**config.mk**
```make
export PLATFORM = ihp-sg13g2
export DESIGN_NAME = pipe_ctrl
export DESIGN_NICKNAME = d
export VERILOG_FILES = /design/src/rtl/pipe_ctrl_pkg.sv /design/src/rtl/pipe_ctrl_sat_counter.sv /design/src/rtl/pipe_ctrl.sv
export SDC_FILE = /design/constraint.sdc
export NUM_CORES = 1
export LEC_CHECK = 0
export BUFFER_PORTS_ARGS = -buffer_cell sg13g2_buf_2
export CAP_MARGIN = 0
export CORE_MARGIN = 22
export CORE_UTILIZATION = 54
export CTS_CLUSTER_DIAMETER = 200
export CTS_CLUSTER_SIZE = 6
export DETAILED_ROUTE_END_ITERATION = 7
export GPL_TIMING_DRIVEN = 0
export PLACE_DENSITY = 0.8
export REMOVE_ABC_BUFFERS = 1
export SYNTH_ARGS = -nofsm -noshare
export SYNTH_HDL_FRONTEND = slang
export SYNTH_SLANG_ARGS = --single-unit
```
**constraint.sdc**
```tcl
create_clock -name clk -period 3.66 [get_ports clk]
set_input_delay 0.183 -clock clk [delete_from_list [all_inputs] [get_ports clk]]
set_output_delay 0.183 -clock clk [all_outputs]
set_load 0.005 [all_outputs]
```
**src/rtl/pipe_ctrl_pkg.sv**
```systemverilog
// Shared types and constants for the pipeline hazard controller.
// Holds the FSM state encoding, the control-word layout and the load-use test.
package pipe_ctrl_pkg;

    localparam int unsigned REG_W     = 5;
    localparam int unsigned CNT_W_DEF = 16;

    typedef enum logic [1:0] {
        RUN,
        LU_STALL,
        MEM_WAIT,
        FLUSH
    } state_t;

    // One control word drives the PC enable, four buffer enables and two flushes.
    typedef struct packed {
        logic pc_en;
        logic ifid_en;
        logic idex_en;
        logic exmem_en;
        logic memwb_en;
        logic ifid_flush;
        logic idex_flush;
    } ctrl_t;

    localparam ctrl_t CTRL_RUN = '{
        pc_en: 1'b1, ifid_en: 1'b1, idex_en: 1'b1, exmem_en: 1'b1, memwb_en: 1'b1,
        ifid_flush: 1'b0, idex_flush: 1'b0
    };

    localparam ctrl_t CTRL_FREEZE = '{
        pc_en: 1'b0, ifid_en: 1'b0, idex_en: 1'b0, exmem_en: 1'b0, memwb_en: 1'b0,
        ifid_flush: 1'b0, idex_flush: 1'b0
    };

    localparam ctrl_t CTRL_FLUSH = '{
        pc_en: 1'b1, ifid_en: 1'b1, idex_en: 1'b1, exmem_en: 1'b1, memwb_en: 1'b1,
        ifid_flush: 1'b1, idex_flush: 1'b1
    };

    // Hold IF and ID, inject a bubble into EX, let the back end drain.
    localparam ctrl_t CTRL_BUBBLE = '{
        pc_en: 1'b0, ifid_en: 1'b0, idex_en: 1'b1, exmem_en: 1'b1, memwb_en: 1'b1,
        ifid_flush: 1'b0, idex_flush: 1'b1
    };

    localparam ctrl_t CTRL_RESET = '{
        pc_en: 1'b0, ifid_en: 1'b0, idex_en: 1'b0, exmem_en: 1'b0, memwb_en: 1'b0,
        ifid_flush: 1'b1, idex_flush: 1'b1
    };

    // A load into $zero never creates a real dependency.
    function automatic logic load_use(
        input logic             ex_mem_read,
        input logic [REG_W-1:0] ex_rt,
        input logic [REG_W-1:0] id_rs,
        input logic [REG_W-1:0] id_rt,
        input logic             id_uses_rt
    );
        return ex_mem_read && (ex_rt != '0) &&
               ((ex_rt == id_rs) || (id_uses_rt && (ex_rt == id_rt)));
    endfunction

endpackage

```
**src/rtl/pipe_ctrl_sat_counter.sv**
```systemverilog
// Saturating up-counter with synchronous clear; holds at all-ones instead of wrapping.
module sat_counter #(
    parameter int unsigned W = 8
) (
    input  logic         clk,
    input  logic         rst_n,
    input  logic         clr,
    input  logic         inc,
    output logic [W-1:0] count
);

    always_ff @(posedge clk) begin
        if (!rst_n || clr) begin
            count <= '0;
        end else if (inc && (count != {W{1'b1}})) begin
            count <= count + W'(1);
        end
    end

endmodule

```
**src/rtl/pipe_ctrl.sv**
```systemverilog
// Stall/flush controller for a five-stage pipeline: resolves memory freezes,
// taken branches and load-use hazards into buffer enables and bubble flushes.
module pipe_ctrl
    import pipe_ctrl_pkg::*;
#(
    parameter int unsigned MEM_TIMEOUT = 255,
    parameter int unsigned CNT_W       = CNT_W_DEF
) (
    input  logic             clk,
    input  logic             rst_n,
    input  logic [REG_W-1:0] id_rs,
    input  logic [REG_W-1:0] id_rt,
    input  logic             id_uses_rt,
    input  logic [REG_W-1:0] ex_rt,
    input  logic             ex_mem_read,
    input  logic             branch_taken,
    input  logic             mem_busy,
    output logic             pc_en,
    output logic             ifid_en,
    output logic             idex_en,
    output logic             exmem_en,
    output logic             memwb_en,
    output logic             ifid_flush,
    output logic             idex_flush,
    output logic [CNT_W-1:0] stall_cnt,
    output logic [CNT_W-1:0] flush_cnt,
    output logic             mem_timeout
);

    localparam int unsigned TMO    = (MEM_TIMEOUT < 1) ? 1 : MEM_TIMEOUT;
    localparam int unsigned WAIT_W = (TMO < 2) ? 1 : $clog2(TMO + 1);
    localparam logic [WAIT_W-1:0] TMO_LAST = WAIT_W'(TMO - 1);

    state_t            state;
    state_t            next_state;
    ctrl_t             ctrl;
    logic              lu;
    logic              lu_live;
    logic [WAIT_W-1:0] wait_cnt;

    assign lu = load_use(ex_mem_read, ex_rt, id_rs, id_rt, id_uses_rt);

    // The bubble just inserted already separates the pair, so a repeat lu is ignored.
    assign lu_live = lu && (state != LU_STALL) && (state != FLUSH);

    always_comb begin
        ctrl       = CTRL_RUN;
        next_state = RUN;
        if (!rst_n) begin
            ctrl       = CTRL_RESET;
            next_state = RUN;
        end else if (mem_busy) begin
            ctrl       = CTRL_FREEZE;
            next_state = MEM_WAIT;
        end else if (branch_taken) begin
            ctrl       = CTRL_FLUSH;
            next_state = FLUSH;
        end else if (lu_live) begin
            ctrl       = CTRL_BUBBLE;
            next_state = LU_STALL;
        end
    end

    always_ff @(posedge clk) begin
        if (!rst_n) begin
            state <= RUN;
        end else begin
            state <= next_state;
        end
    end

    assign pc_en      = ctrl.pc_en;
    assign ifid_en    = ctrl.ifid_en;
    assign idex_en    = ctrl.idex_en;
    assign exmem_en   = ctrl.exmem_en;
    assign memwb_en   = ctrl.memwb_en;
    assign ifid_flush = ctrl.ifid_flush;
    assign idex_flush = ctrl.idex_flush;

    sat_counter #(.W(CNT_W)) u_stall_cnt (
        .clk   (clk),
        .rst_n (rst_n),
        .clr   (1'b0),
        .inc   (!ctrl.pc_en),
        .count (stall_cnt)
    );

    sat_counter #(.W(CNT_W)) u_flush_cnt (
        .clk   (clk),
        .rst_n (rst_n),
        .clr   (1'b0),
        .inc   (ctrl.ifid_flush),
        .count (flush_cnt)
    );

    // Counts consecutive busy cycles; any ready cycle restarts it.
    sat_counter #(.W(WAIT_W)) u_wait_cnt (
        .clk   (clk),
        .rst_n (rst_n),
        .clr   (!mem_busy),
        .inc   (mem_busy),
        .count (wait_cnt)
    );

    // Set on the edge where the wait count reaches the limit; sticky until reset.
    always_ff @(posedge clk) begin
        if (!rst_n) begin
            mem_timeout <= 1'b0;
        end else if (mem_busy && (wait_cnt >= TMO_LAST)) begin
            mem_timeout <= 1'b1;
        end
    end

endmodule

```
# ---- Word-level counts from Yosys, hierarchy flattened
# Index checks and enable logic that the tools add are counted.
dict set report word_totals {
  elab_cells 41
  out_inout_bits 40
  ff_bits 43
  input_bits 21
}
dict set report op_classes {
  mux 7
  n_addsub 3
  bitwise_logic 1
  order_cmp 1
  eq_ne 7
  reduce_logical 16
}
# op n
set op_table {}
lappend op_table {{16-bit by 1-bit adder with 16-bit output (second input constant)} 2}
lappend op_table {{16-bit != test (second input constant)} 2}
lappend op_table {{7-bit two-way mux} 4}
lappend op_table {{5-bit equality test} 2}
lappend op_table {{1-bit logical AND} 9}
lappend op_table {{8-bit by 1-bit adder with 8-bit output (second input constant)} 1}
lappend op_table {{8-bit >= comparator (second input constant)} 1}
lappend op_table {{8-bit != test (second input constant)} 1}
lappend op_table {{5-bit nonzero test} 1}
lappend op_table {{2-bit two-way mux} 2}
lappend op_table {{1-bit zero test} 3}
lappend op_table {{1-bit logical OR} 2}
lappend op_table {{2-bit by 1-bit != test with 1-bit output (second input constant)} 1}
lappend op_table {{2-bit != test (second input constant)} 1}
lappend op_table {{2-bit OR reduction} 1}
lappend op_table {{1-bit two-way mux} 1}
lappend op_table {{1-bit NOT} 1}

# ---- Depth between registers and ports, before layout
# Gate-level depths: netlist (run 1).
dict set report depth {
  ltp_word 12
  ltp_mapped 8
  mapped_depth_nobuf 5
}

# ---- Hierarchy
# Synthesis (run 1) repeated with hierarchy kept, for this count alone.
dict set report unflattened {
  hier_cells 277
  area_unflattened_um2 4389.0
}
# mod area_per_inst_um2 cells_each seq_area_each_um2 n_inst
set by_module_without_submodules {}
lappend by_module_without_submodules {{sat_counter (u_flush_cnt ...)} 1547.7 95 783.8 2}
lappend by_module_without_submodules {{sat_counter (u_wait_cnt)} 776.6 46 391.9 1}
lappend by_module_without_submodules {pipe_ctrl 517.1 41 98.0 1}

# ---- Worst setup path before layout (run 1)
# Ideal clock, no wire load.
dict set report synth_timing {
  path_kind {reg-to-reg}
  from {register u_stall_cnt.count[0]}
  to {register u_stall_cnt.count[13]}
  setup_ns 0.122
  synth_period_minus_slack_ns 1.207
  arrival_time_ns 1.085
  slack_ns 2.453
  t_required_ns 3.538
  n_path_buf 0
  stages_incl_launch_ff 6
  cell_sequence {dfrbpq_1 -> nand4_1 -> nor4_2 -> nand4_1 -> o21ai_1 -> mux2_1}
}
dict set report synth_via {
  elab_chain_cells 2
  word_cells_on_any_way 3
  cone_classes {add/sub: 1; eq/ne: 1; reduce/logical: 1}
}
# item line
set synth_rtl {}
lappend synth_rtl {{start: declaration} pipe_ctrl_sat_counter.sv:9} ;# output logic [W-1:0] count
lappend synth_rtl {{start signal: assignment} pipe_ctrl_sat_counter.sv:16} ;# count <= count + W'(1);
lappend synth_rtl {{parallel branches: the longest is 2 deep, another holds 16-bit by 1-bit adder with 16-bit output} n/a}
# Parallel ways; which one is timed is not known.
# A chain may end at the register's enable or synchronous reset.

# ---- Worst setup path after layout (run 1)
dict set report layout_timing {
  from {register u_flush_cnt.count[10]}
  to {register u_flush_cnt.count[5]}
}
dict set report layout_via {
  elab_chain_cells 2
}
# item line
set layout_rtl {}
lappend layout_rtl {{start: declaration} pipe_ctrl_sat_counter.sv:9}
lappend layout_rtl {{start signal: assignment} pipe_ctrl_sat_counter.sv:16}
lappend layout_rtl {{16-bit != test} pipe_ctrl_sat_counter.sv:15} ;# end else if (inc && (count != {W{1'b1}})) begin
lappend layout_rtl {{1-bit logical AND} pipe_ctrl_sat_counter.sv:15}
# No other way between the ends.

==> metrics, run 1 <==
status=finished, final reports clean; TNS Setup=0 ps; Yosys warning count=1; required time worst endpoint=3760 ps; flop2flop setup slack=between 2000 and 2500 ps; Metal2 wire length=5170 um; Num Clock Sinks=42; DR vias/cell=between 5 and 6; CP bufs+invs=0; clock tree buffer depth=2; Worst IR Drop VDD=1.41 mV; Slew HR=82.9%; Mapped Cells=around 320; Area Overhead vs Synth=21.4%; first-pass GRT wire length=15700 um; number of global-route vias before repair=2514; final clock skew=around 8 ps; wirelength, routed=9830 um; Resized cells post-CTS=0; die width=139 um; initial antenna violation count=0; GP Congestion=between 0.5 and 0.6; Hold Buf Count CTS=0; PD cells=153 mW/mm^2; Slowest cell on crit path=o21ai_1; number of setup buffers added after CTS=0; Post-Syn Area=0.00485 sq mm; CP max FO=8; commonest cells after routing, fill and taps aside=buf_2 (60), dfrbpq_1 (42), tiehi (42), nor2_1 (40), nand4_1 (30); Min-Delay Path Class=input pin to flop; DIE AREA=between 0.015 and 0.02 sq mm; Fillers=approximately 430; DR DRC count=0; CP Depth=5; CP Launch Type=flop; Crit Reg-Reg Startpoint=u_flush_cnt.count[10]$_SDFFE_PN0P_; iteration-0 DRC count of the detailed router=149; io pins=61; dominant synthesized flop cell=dfrbpq_1; DRT Pass-1 Iters=4; # setup viols final=0; cells along the critical path=and4_1 -> nand4_1 -> o21ai_1 -> or3_2 -> a21oi_1; Final period util=between 40% and 50%; Synth cell types=28; Tap Cells=0; Yosys reg bits=42; fin nets=456; Syn Area/Cell=15.3 sq um; wire length per cell=around 22 um; Final Core Density=between 60% and 70%; Die Span Y=roughly 140 um; Register-to-Register Path Depth=5; H-tree depth=3; Worst Path Arrival=~1800 ps; worst hold path startpoint=branch_taken; most common cell after layout, fill and taps aside=buf_2; Worst Hold End=state[0]$_SDFF_PP0_; Global Route Usage Sum=7.14%; Port Buffers=60; Worst-Skew Late Latency=230 ps; sequential share of the synthesized area=42.5%; RSZ-0062 raised after global routing=no; CP Class=flop to flop; DP HPWL=approximately 8000 um; gr ovfl total=0; CTS tree=done; Final min period=between 1500 and 2000 ps; Metal3 Wirelength=4290 um; largest net degree at the start of global routing=9; uppermost routed layer=Metal5; max-fanout violation count=0; Final Max Tran Viols=0; num rows=24; antenna-violating nets left=0; area of the core=approximately 0.0086 sq mm; Starting Density=approximately 56%; CP delay by family, top=simple AND/OR/NAND/NOR gates; CTS Buf Count=9; reg-to-reg endpoint=u_flush_cnt.count[5]$_SDFFE_PN0P_; crit-path max cell delay=between 400 and 500 ps; fmax=roughly 600 MHz; Worst Setup End Kind=flop; via count of the routed design=~2500; CTS root buf=buf_4; Fin. Hold Viols=0; LEAKAGE=about 0.20 uW; cell depth of the worst hold path=4; share of layout cells above drive strength 1=between 15 and 20%; Max Cap Viol=0; Ant. Diodes=0; Metal4 wire length=between 300 and 400 um; Reg clk slew, reported paths=about 50 ps; Worst Max-Slew Pin Slew=about 430 ps
-- per-layer routing --
layer / vias to the layer above / global-route usage (%)
Metal4: 2 / 0.194
Metal5: - / 0
Metal3: 77 / 10.6
Metal1: 1344 / -
Metal2: 1098 / 18.9
-- worst reg2reg max path: stages, from the launching register on --
cell and delay (ps):
dfrbpq_1 230, and4_1 200, nand4_1 390, o21ai_1 460, or3_2 190, a21oi_1 60
-- registers in the layout, indices dropped and copies added, names as in the netlist --
register / cells
u_stall_cnt.count: 16
u_wait_cnt.count: 8
u_flush_cnt.count: 16
state: 1
mem_timeout: 1
-- cell type report --
| class | instances | area, sq um | area share [%] |
|---|---|---|---|
| clock buffers | 9 | 131 | 2.22 |
| multi-input cells | 237 | 2530 | 43.1 |
| repair buffers | 85 | 726 | 12.3 |
| tie cells | 42 | 305 | 5.18 |
| flip-flops and latches | 42 | 2060 | 35.0 |
| inverters | 18 | 98.0 | 1.67 |
| clock inverters | 6 | 32.7 | 0.555 |
-- synth_stat cells, types with 9 or more instances --
cell type  instances  share of area, %
a21oi_1           14               2.6
and2_1            22               4.1
and4_1             9               2.7
buf_1             12               1.8
dfrbpq_1          42                42
inv_1             18               2.0
mux2_1            15               5.6
nand2_1           11               1.6
nand3_1           18               3.4
nand4_1           30               6.7
nor2_1            40               6.0
o21ai_1           25               4.7
xor2_1            17               5.1
-- worst max-delay path by stage --
| stage | start | to |
|---|---|---|
| floorplan | u_stall_cnt.count[0]$_SDFFE_PN0P_ | u_stall_cnt.count[1]$_SDFFE_PN0P_ |
| global placement | u_stall_cnt.count[0]$_SDFFE_PN0P_ | u_stall_cnt.count[12]$_SDFFE_PN0P_ |
| detailed placement | ex_rt[0] | idex_flush |
| CTS | u_flush_cnt.count[10]$_SDFFE_PN0P_ | u_flush_cnt.count[5]$_SDFFE_PN0P_ |
| global route | u_flush_cnt.count[11]$_SDFFE_PN0P_ | u_flush_cnt.count[5]$_SDFFE_PN0P_ |
| finish | u_flush_cnt.count[10]$_SDFFE_PN0P_ | u_flush_cnt.count[5]$_SDFFE_PN0P_ |
-- through the flow --
stage	total power, uW	cell area [sq um]	instances	hold slack, ps	setup slack (ps)
after global placement	697	5540	399	281	1630
after CTS	909	5880	439	216	2050
after global routing	935	5880	439	226	1910
after floorplan	671	4990	339	268	1940
after detailed placement	704	5720	424	287	2090
final	901	5880	439	230	2010
-- cells by family (layout without fill, tap and decap cells) --
| kind of cell | count (synthesis) | count (layout) | synth area share (%) |
|---|---|---|---|
| mux | 15 | 15 | 5.62 |
| compound gates | 45 | 45 | 8.87 |
| buf+inv | 37 | 118 | 5.13 |
| simple gates | 155 | 155 | 31.2 |
| other cells | 1 | 42 | 0.150 |
| flops | 42 | 42 | 42.5 |
| xor+xnor | 22 | 22 | 6.59 |
-- report_power, final --
| group | switching [uW] | internal [uW] |
|---|---|---|
| sequential | 4.29 | 627 |
| clock | 109 | 95.3 |
| combinational | 38.9 | 26.2 |
(Power assumes the default switching activity.)
==> run 2: changes to the inputs <==
--- a/config.mk
+++ b/config.mk
@@ -8,12 +8,12 @@
 export BUFFER_PORTS_ARGS = -buffer_cell sg13g2_buf_2
 export CAP_MARGIN = 0
 export CORE_MARGIN = 22
-export CORE_UTILIZATION = 54
+export CORE_UTILIZATION = 50
 export CTS_CLUSTER_DIAMETER = 200
 export CTS_CLUSTER_SIZE = 6
 export DETAILED_ROUTE_END_ITERATION = 7
 export GPL_TIMING_DRIVEN = 0
-export PLACE_DENSITY = 0.8
+export PLACE_DENSITY = 0.77
 export REMOVE_ABC_BUFFERS = 1
 export SYNTH_ARGS = -nofsm -noshare
 export SYNTH_HDL_FRONTEND = slang
==> constraint.sdc (replaced) <==
create_clock -name clk -period 1.5 [get_ports clk]
set_input_delay 0.075 -clock clk [delete_from_list [all_inputs] [get_ports clk]]
set_output_delay 0.075 -clock clk [all_outputs]
set_load 0.005 [all_outputs]
==> metrics, run 2 (synthesized netlist as in run 1, its figures left out) <==
GP Congestion=0.559 (+1.2%); Ant. Diodes=0 (unchanged); Port Buffers=60 (unchanged); CP delay by family, top=simple AND/OR/NAND/NOR gates; antenna-violating nets left=0 (unchanged); DR vias/cell=5.61 (-2.2%); largest net degree at the start of global routing=9 (unchanged); Worst Setup End Kind=flop; iteration-0 DRC count of the detailed router=200 (+34%); Area Overhead vs Synth=23.3%; CTS tree=done; first-pass GRT wire length=15100 um (-4.1%); initial antenna violation count=0 (unchanged); number of global-route vias before repair=2463 (-2.0%); most common cell after layout, fill and taps aside=buf_2; wire length per cell=21.8 um (-2.6%); num rows=25 (+4.2%); max-fanout violation count=0 (unchanged); Final min period=1380 ps (-273 ps); CTS Buf Count=9 (unchanged); via count of the routed design=2515 (-0.24%); DR DRC count=0 (unchanged); share of layout cells above drive strength 1=19.0% (+1.4 points); status=finished, final reports clean; Global Route Usage Sum=6.76% (-0.38 points); Worst-Skew Late Latency=240 ps (about the same); Regs by FF count=u_flush_cnt.count x16, u_stall_cnt.count x16, u_wait_cnt.count x8; final clock skew=7.17 ps (-0.865 ps); Power Total=2210 uW (+140%); Max Cap Viol=0 (unchanged); Register Area=0.00206 sq mm (unchanged); clock tree buffer depth=2 (unchanged); required time worst endpoint=1620 ps (-2140 ps); wirelength, routed=9760 um (-0.64%); CTS root buf=buf_4; Slowest cell on crit path=and4_2; Worst IR Drop VDD=3.28 mV (+130%); DRT Pass-1 Iters=4 (unchanged); Final Max Tran Viols=0 (unchanged); Tap Cells=0 (unchanged); CP Launch Type=flop; PD cells=369 mW/mm^2 (+140%); DIE AREA=0.0203 sq mm (+5.4%); fin nets=465 (+2.0%); Worst Path Arrival=1500 ps (-260 ps); Worst Max-Slew Pin Slew=293 ps (-136 ps); RSZ-0062 raised after global routing=no; CP bufs+invs=3 (+3); Reg clk slew, reported paths=50 ps (about the same); TNS Setup=0 ps (unchanged); Die Span Y=142 um (+2.7%); # setup viols final=0 (unchanged); area of the core=0.00925 sq mm (+7.9%); die width=142 um (+2.7%); io pins=61 (unchanged); CP max FO=8 (unchanged); gr ovfl total=0 (unchanged); multi-input logic area=0.00254 sq mm (+0.21%); commonest cells after routing, fill and taps aside=buf_2 (64), dfrbpq_1 (42), tiehi (42), nor2_1 (39), nand4_1 (30); LEAKAGE=0.231 uW (+19%); Min-Delay Path Class=input pin to flop; H-tree depth=3 (unchanged); fmax=724 MHz (+20%); CP Class=flop to flop; DP HPWL=7580 um (-3.2%); Num Clock Sinks=42 (unchanged); crit-path max cell delay=250 ps (-210 ps); Starting Density=52.4% (-4.1 points); Fin. Hold Viols=0 (unchanged); Final period util=92.1% (+47 points); cells along the critical path=buf_2 -> and4_2 -> nand4_1 -> buf_1 -> buf_1 -> nand4_1 -> o21ai_1 -> mux2_1; Slew HR=88.3% (+5.4 points); Fillers=483 (+12%)
run 2: cell types whose count changed in the layout (fill, tap and decap cells not counted):
cell    change
buf_2       +4
buf_1       +3
buf_4       +2
and4_1      -1
and4_2      +1
nor2_1      -1
nor2_2      +1
run 2: final timing paths:
path,startpoint,to,slack (ps),depth (start not counted)
min reg2reg,u_wait_cnt.count[7]$_SDFFE_PP0P_,u_wait_cnt.count[7]$_SDFFE_PP0P_,300,2
max reg2reg,u_stall_cnt.count[0]$_SDFFE_PN0P_,u_stall_cnt.count[7]$_SDFFE_PN0P_,120,8
max,u_stall_cnt.count[0]$_SDFFE_PN0P_,u_stall_cnt.count[7]$_SDFFE_PN0P_,120,8
min,branch_taken,state[0]$_SDFF_PP0_,120,4
run 2: report_power, final:
part / switching, uW / internal [uW]
logic: 96.3 / 65.1
registers: 10.6 / 1530
clock network: 272 / 233
run 2: tightest hold or removal path: cells and delay by family:
kind / cells / cell delay [ps]
compound gates: 1 / 60
buf+inv: 2 / 100
simple gates: 1 / 80
run 2: layout make-up:
cell class,count,share of cell area (%)
Timing Repair Buffer,94,13.6
Sequential cell,42,34.4
Inverter,18,1.64
Tie cell,42,5.10
Multi-Input combinational cell,237,42.5
Clock inverter,6,0.547
Clock buffer,9,2.19
run 2: metrics by stage:
stage | hold WS [ps] | setup WS, ps | utilization [%] | instances | cell area (sq um)
after floorplan | 162 | -224 | - | 339 | 4990
after global placement | 283 | -546 | 59.8 | 399 | 5540
after detailed placement | 294 | -38.8 | 62.0 | 426 | 5730
after CTS | 107 | -9.54 | 64.0 | 443 | 5920
after global routing | 121 | 20.0 | 64.6 | 448 | 5970
final | 122 | 119 | 64.6 | 448 | 5970
run 2: repair_timing:
item / CTS / global route
endpoints found under the setup margin: 8 / 8
cloned: 0 / 0
setup buffers: 2 / 5
gates resized for setup: 2 / 3
pin swaps: 2 / 3
hold buffers: 0 / 0
hold endpoints to repair: 0 / 0
run 2: routing by layer:
layer / global-route usage, % / vias up / wire [um]
Metal2: 16.7 / 1101 / 5150
Metal5: 0 / - / 0
Metal4: 0.211 / 0 / 225
Metal1: - / 1366 / -
Metal3: 10.9 / 48 / 4380
==> run 3: changes to the inputs <==
--- a/config.mk
+++ b/config.mk
@@ -7,7 +7,6 @@
 export LEC_CHECK = 0
 export BUFFER_PORTS_ARGS = -buffer_cell sg13g2_buf_2
 export CAP_MARGIN = 0
-export CORE_MARGIN = 22
 export CORE_UTILIZATION = 50
 export CTS_CLUSTER_DIAMETER = 200
 export CTS_CLUSTER_SIZE = 6
==> metrics, run 3 (synthesized netlist as in run 1, its figures left out) <==
status=finished, final reports clean; die width=133 um (-6.3%); Port Buffers=60 (unchanged); LEAKAGE=0.232 uW (+0.42%); H-tree depth=3 (unchanged); required time worst endpoint=1610 ps (about the same); commonest cells after routing, fill and taps aside=buf_2 (63), dfrbpq_1 (42), tiehi (42), nor2_1 (39), buf_1 (31); Slowest cell on crit path=and4_2; wirelength, routed=9790 um (+0.30%); fmax=722 MHz (-0.31%); Placement Cell Area=0.00573 sq mm (unchanged); Regs by FF count=u_flush_cnt.count x16, u_stall_cnt.count x16, u_wait_cnt.count x8; via count of the routed design=2540 (+0.99%); CTS tree=done; gr ovfl total=0 (unchanged); Num Clock Sinks=42 (unchanged); Starting Density=52.4% (unchanged); CTS Buf Count=9 (unchanged); Tap Cells=0 (unchanged); DRT Pass-1 Iters=4 (unchanged); Power Total=2210 uW (+0.21%); DR vias/cell=5.64 (+0.55%); CP Launch Type=flop; clock tree buffer depth=2 (unchanged); Cells after DPL=426 (unchanged); Fin. Hold Viols=0 (unchanged); # setup viols final=0 (unchanged); io pins=61 (unchanged); GP Congestion=0.561 (+0.39%); Reg clk slew, reported paths=50 ps (about the same); CP delay by family, top=simple AND/OR/NAND/NOR gates; Die Span Y=133 um (-6.3%); Global Route Usage Sum=7.94% (+1.2 points); Final min period=1390 ps (+4.33 ps); Hold Buf Count CTS=0 (unchanged); CTS root buf=buf_4; number of global-route vias before repair=2553 (+3.7%); num rows=25 (unchanged); Worst-Skew Late Latency=240 ps (about the same); most common cell after layout, fill and taps aside=buf_2; area of the core=0.00925 sq mm (unchanged); Worst Path Arrival=1500 ps (about the same); CP bufs+invs=2 (-1); iteration-0 DRC count of the detailed router=240 (+20%); Worst IR Drop VDD=3.10 mV (-5.5%); wire length per cell=21.8 um (-0.15%); cells along the critical path=buf_2 -> and4_2 -> buf_1 -> and4_1 -> nand4_1 -> o21ai_1 -> mux2_1; Final period util=92.4% (+0.29 points); first-pass GRT wire length=16000 um (+6.1%); antenna-violating nets left=0 (unchanged); worst hold slack=117 ps (-4.78 ps); crit-path max cell delay=230 ps (-20 ps); Area Overhead vs Synth=23.5%; Finished Cell Area=0.00599 sq mm (+0.21%); fin nets=467 (+0.43%); Worst Max-Slew Pin Slew=292 ps (-0.419 ps); CP Class=flop to flop; flop2flop setup slack=110 ps (about the same); fin cells=450 (+0.45%); DR DRC count=0 (unchanged); RSZ-0062 raised after global routing=no; Slew HR=88.3% (about the same); Final Core Density=64.7% (+0.14 points); initial antenna violation count=0 (unchanged); largest net degree at the start of global routing=9 (unchanged); PD cells=369 mW/mm^2 (about the same); DP HPWL=7630 um (+0.71%); final clock skew=11.3 ps (+4.15 ps); Min-Delay Path Class=input pin to flop; Worst Setup End Kind=flop; CP max FO=8 (unchanged); Final Max Tran Viols=0 (unchanged); Ant. Diodes=0 (unchanged); max-fanout violation count=0 (unchanged); DIE AREA=0.0178 sq mm (-12%); share of layout cells above drive strength 1=18.7% (-0.31 points); Max Cap Viol=0 (unchanged)
==> run 3: cell count changes in the layout (fill, tap and decap cells not counted) <==
cell	before	now
buf_1	28	31
buf_2	64	63
==> run 3: cell type report <==
type	instances	area (sq um)
multi-input combinational	237	2540
tie	42	305
fill	470	3270
clock inverter	6	32.7
sequential	42	2060
clock buffer	9	131
inverter	18	98.0
timing repair buffer	96	826
==> run 3: tightest hold or removal path: stages <==
cell and delay [ps]:
buf_2 70, inv_1 30, o21ai_1 60, and2_1 80
==> run 3: timing repair <==
item,4_1_cts,5_1_grt
pin swaps,2,3
resized for setup,2,2
endpoints found under the setup margin,8,20
setup buffers,2,7
==> run 3: through the flow <==
step                      TNS (ps)  setup slack (ps)
after floorplan              -2880              -224
after global placement       -7390              -552
after detailed placement      -619              -111
after CTS                    -5.38             -5.38
after global routing             0              3.65
final                            0               115
==> run 3: where the power goes <==
part	switching (uW)	internal, uW
combinational	95.6	65.1
clock	277	233
sequential	10.6	1530
==> run 3: metal layers <==
layer   track usage [%]  routed length, um
Metal2             20.8               5160
Metal3             11.8               4380
Metal4            0.185                247
Metal5                0                  0
==> run 3: final timing paths <==
check | to | cells after the start | from
hold reg to reg | mem_timeout$_SDFFE_PN0P_ | 2 | mem_timeout$_SDFFE_PN0P_
setup / recovery | u_stall_cnt.count[7]$_SDFFE_PN0P_ | 7 | u_stall_cnt.count[0]$_SDFFE_PN0P_
setup reg to reg | u_stall_cnt.count[7]$_SDFFE_PN0P_ | 7 | u_stall_cnt.count[0]$_SDFFE_PN0P_
hold / removal | state[0]$_SDFF_PP0_ | 4 | branch_taken
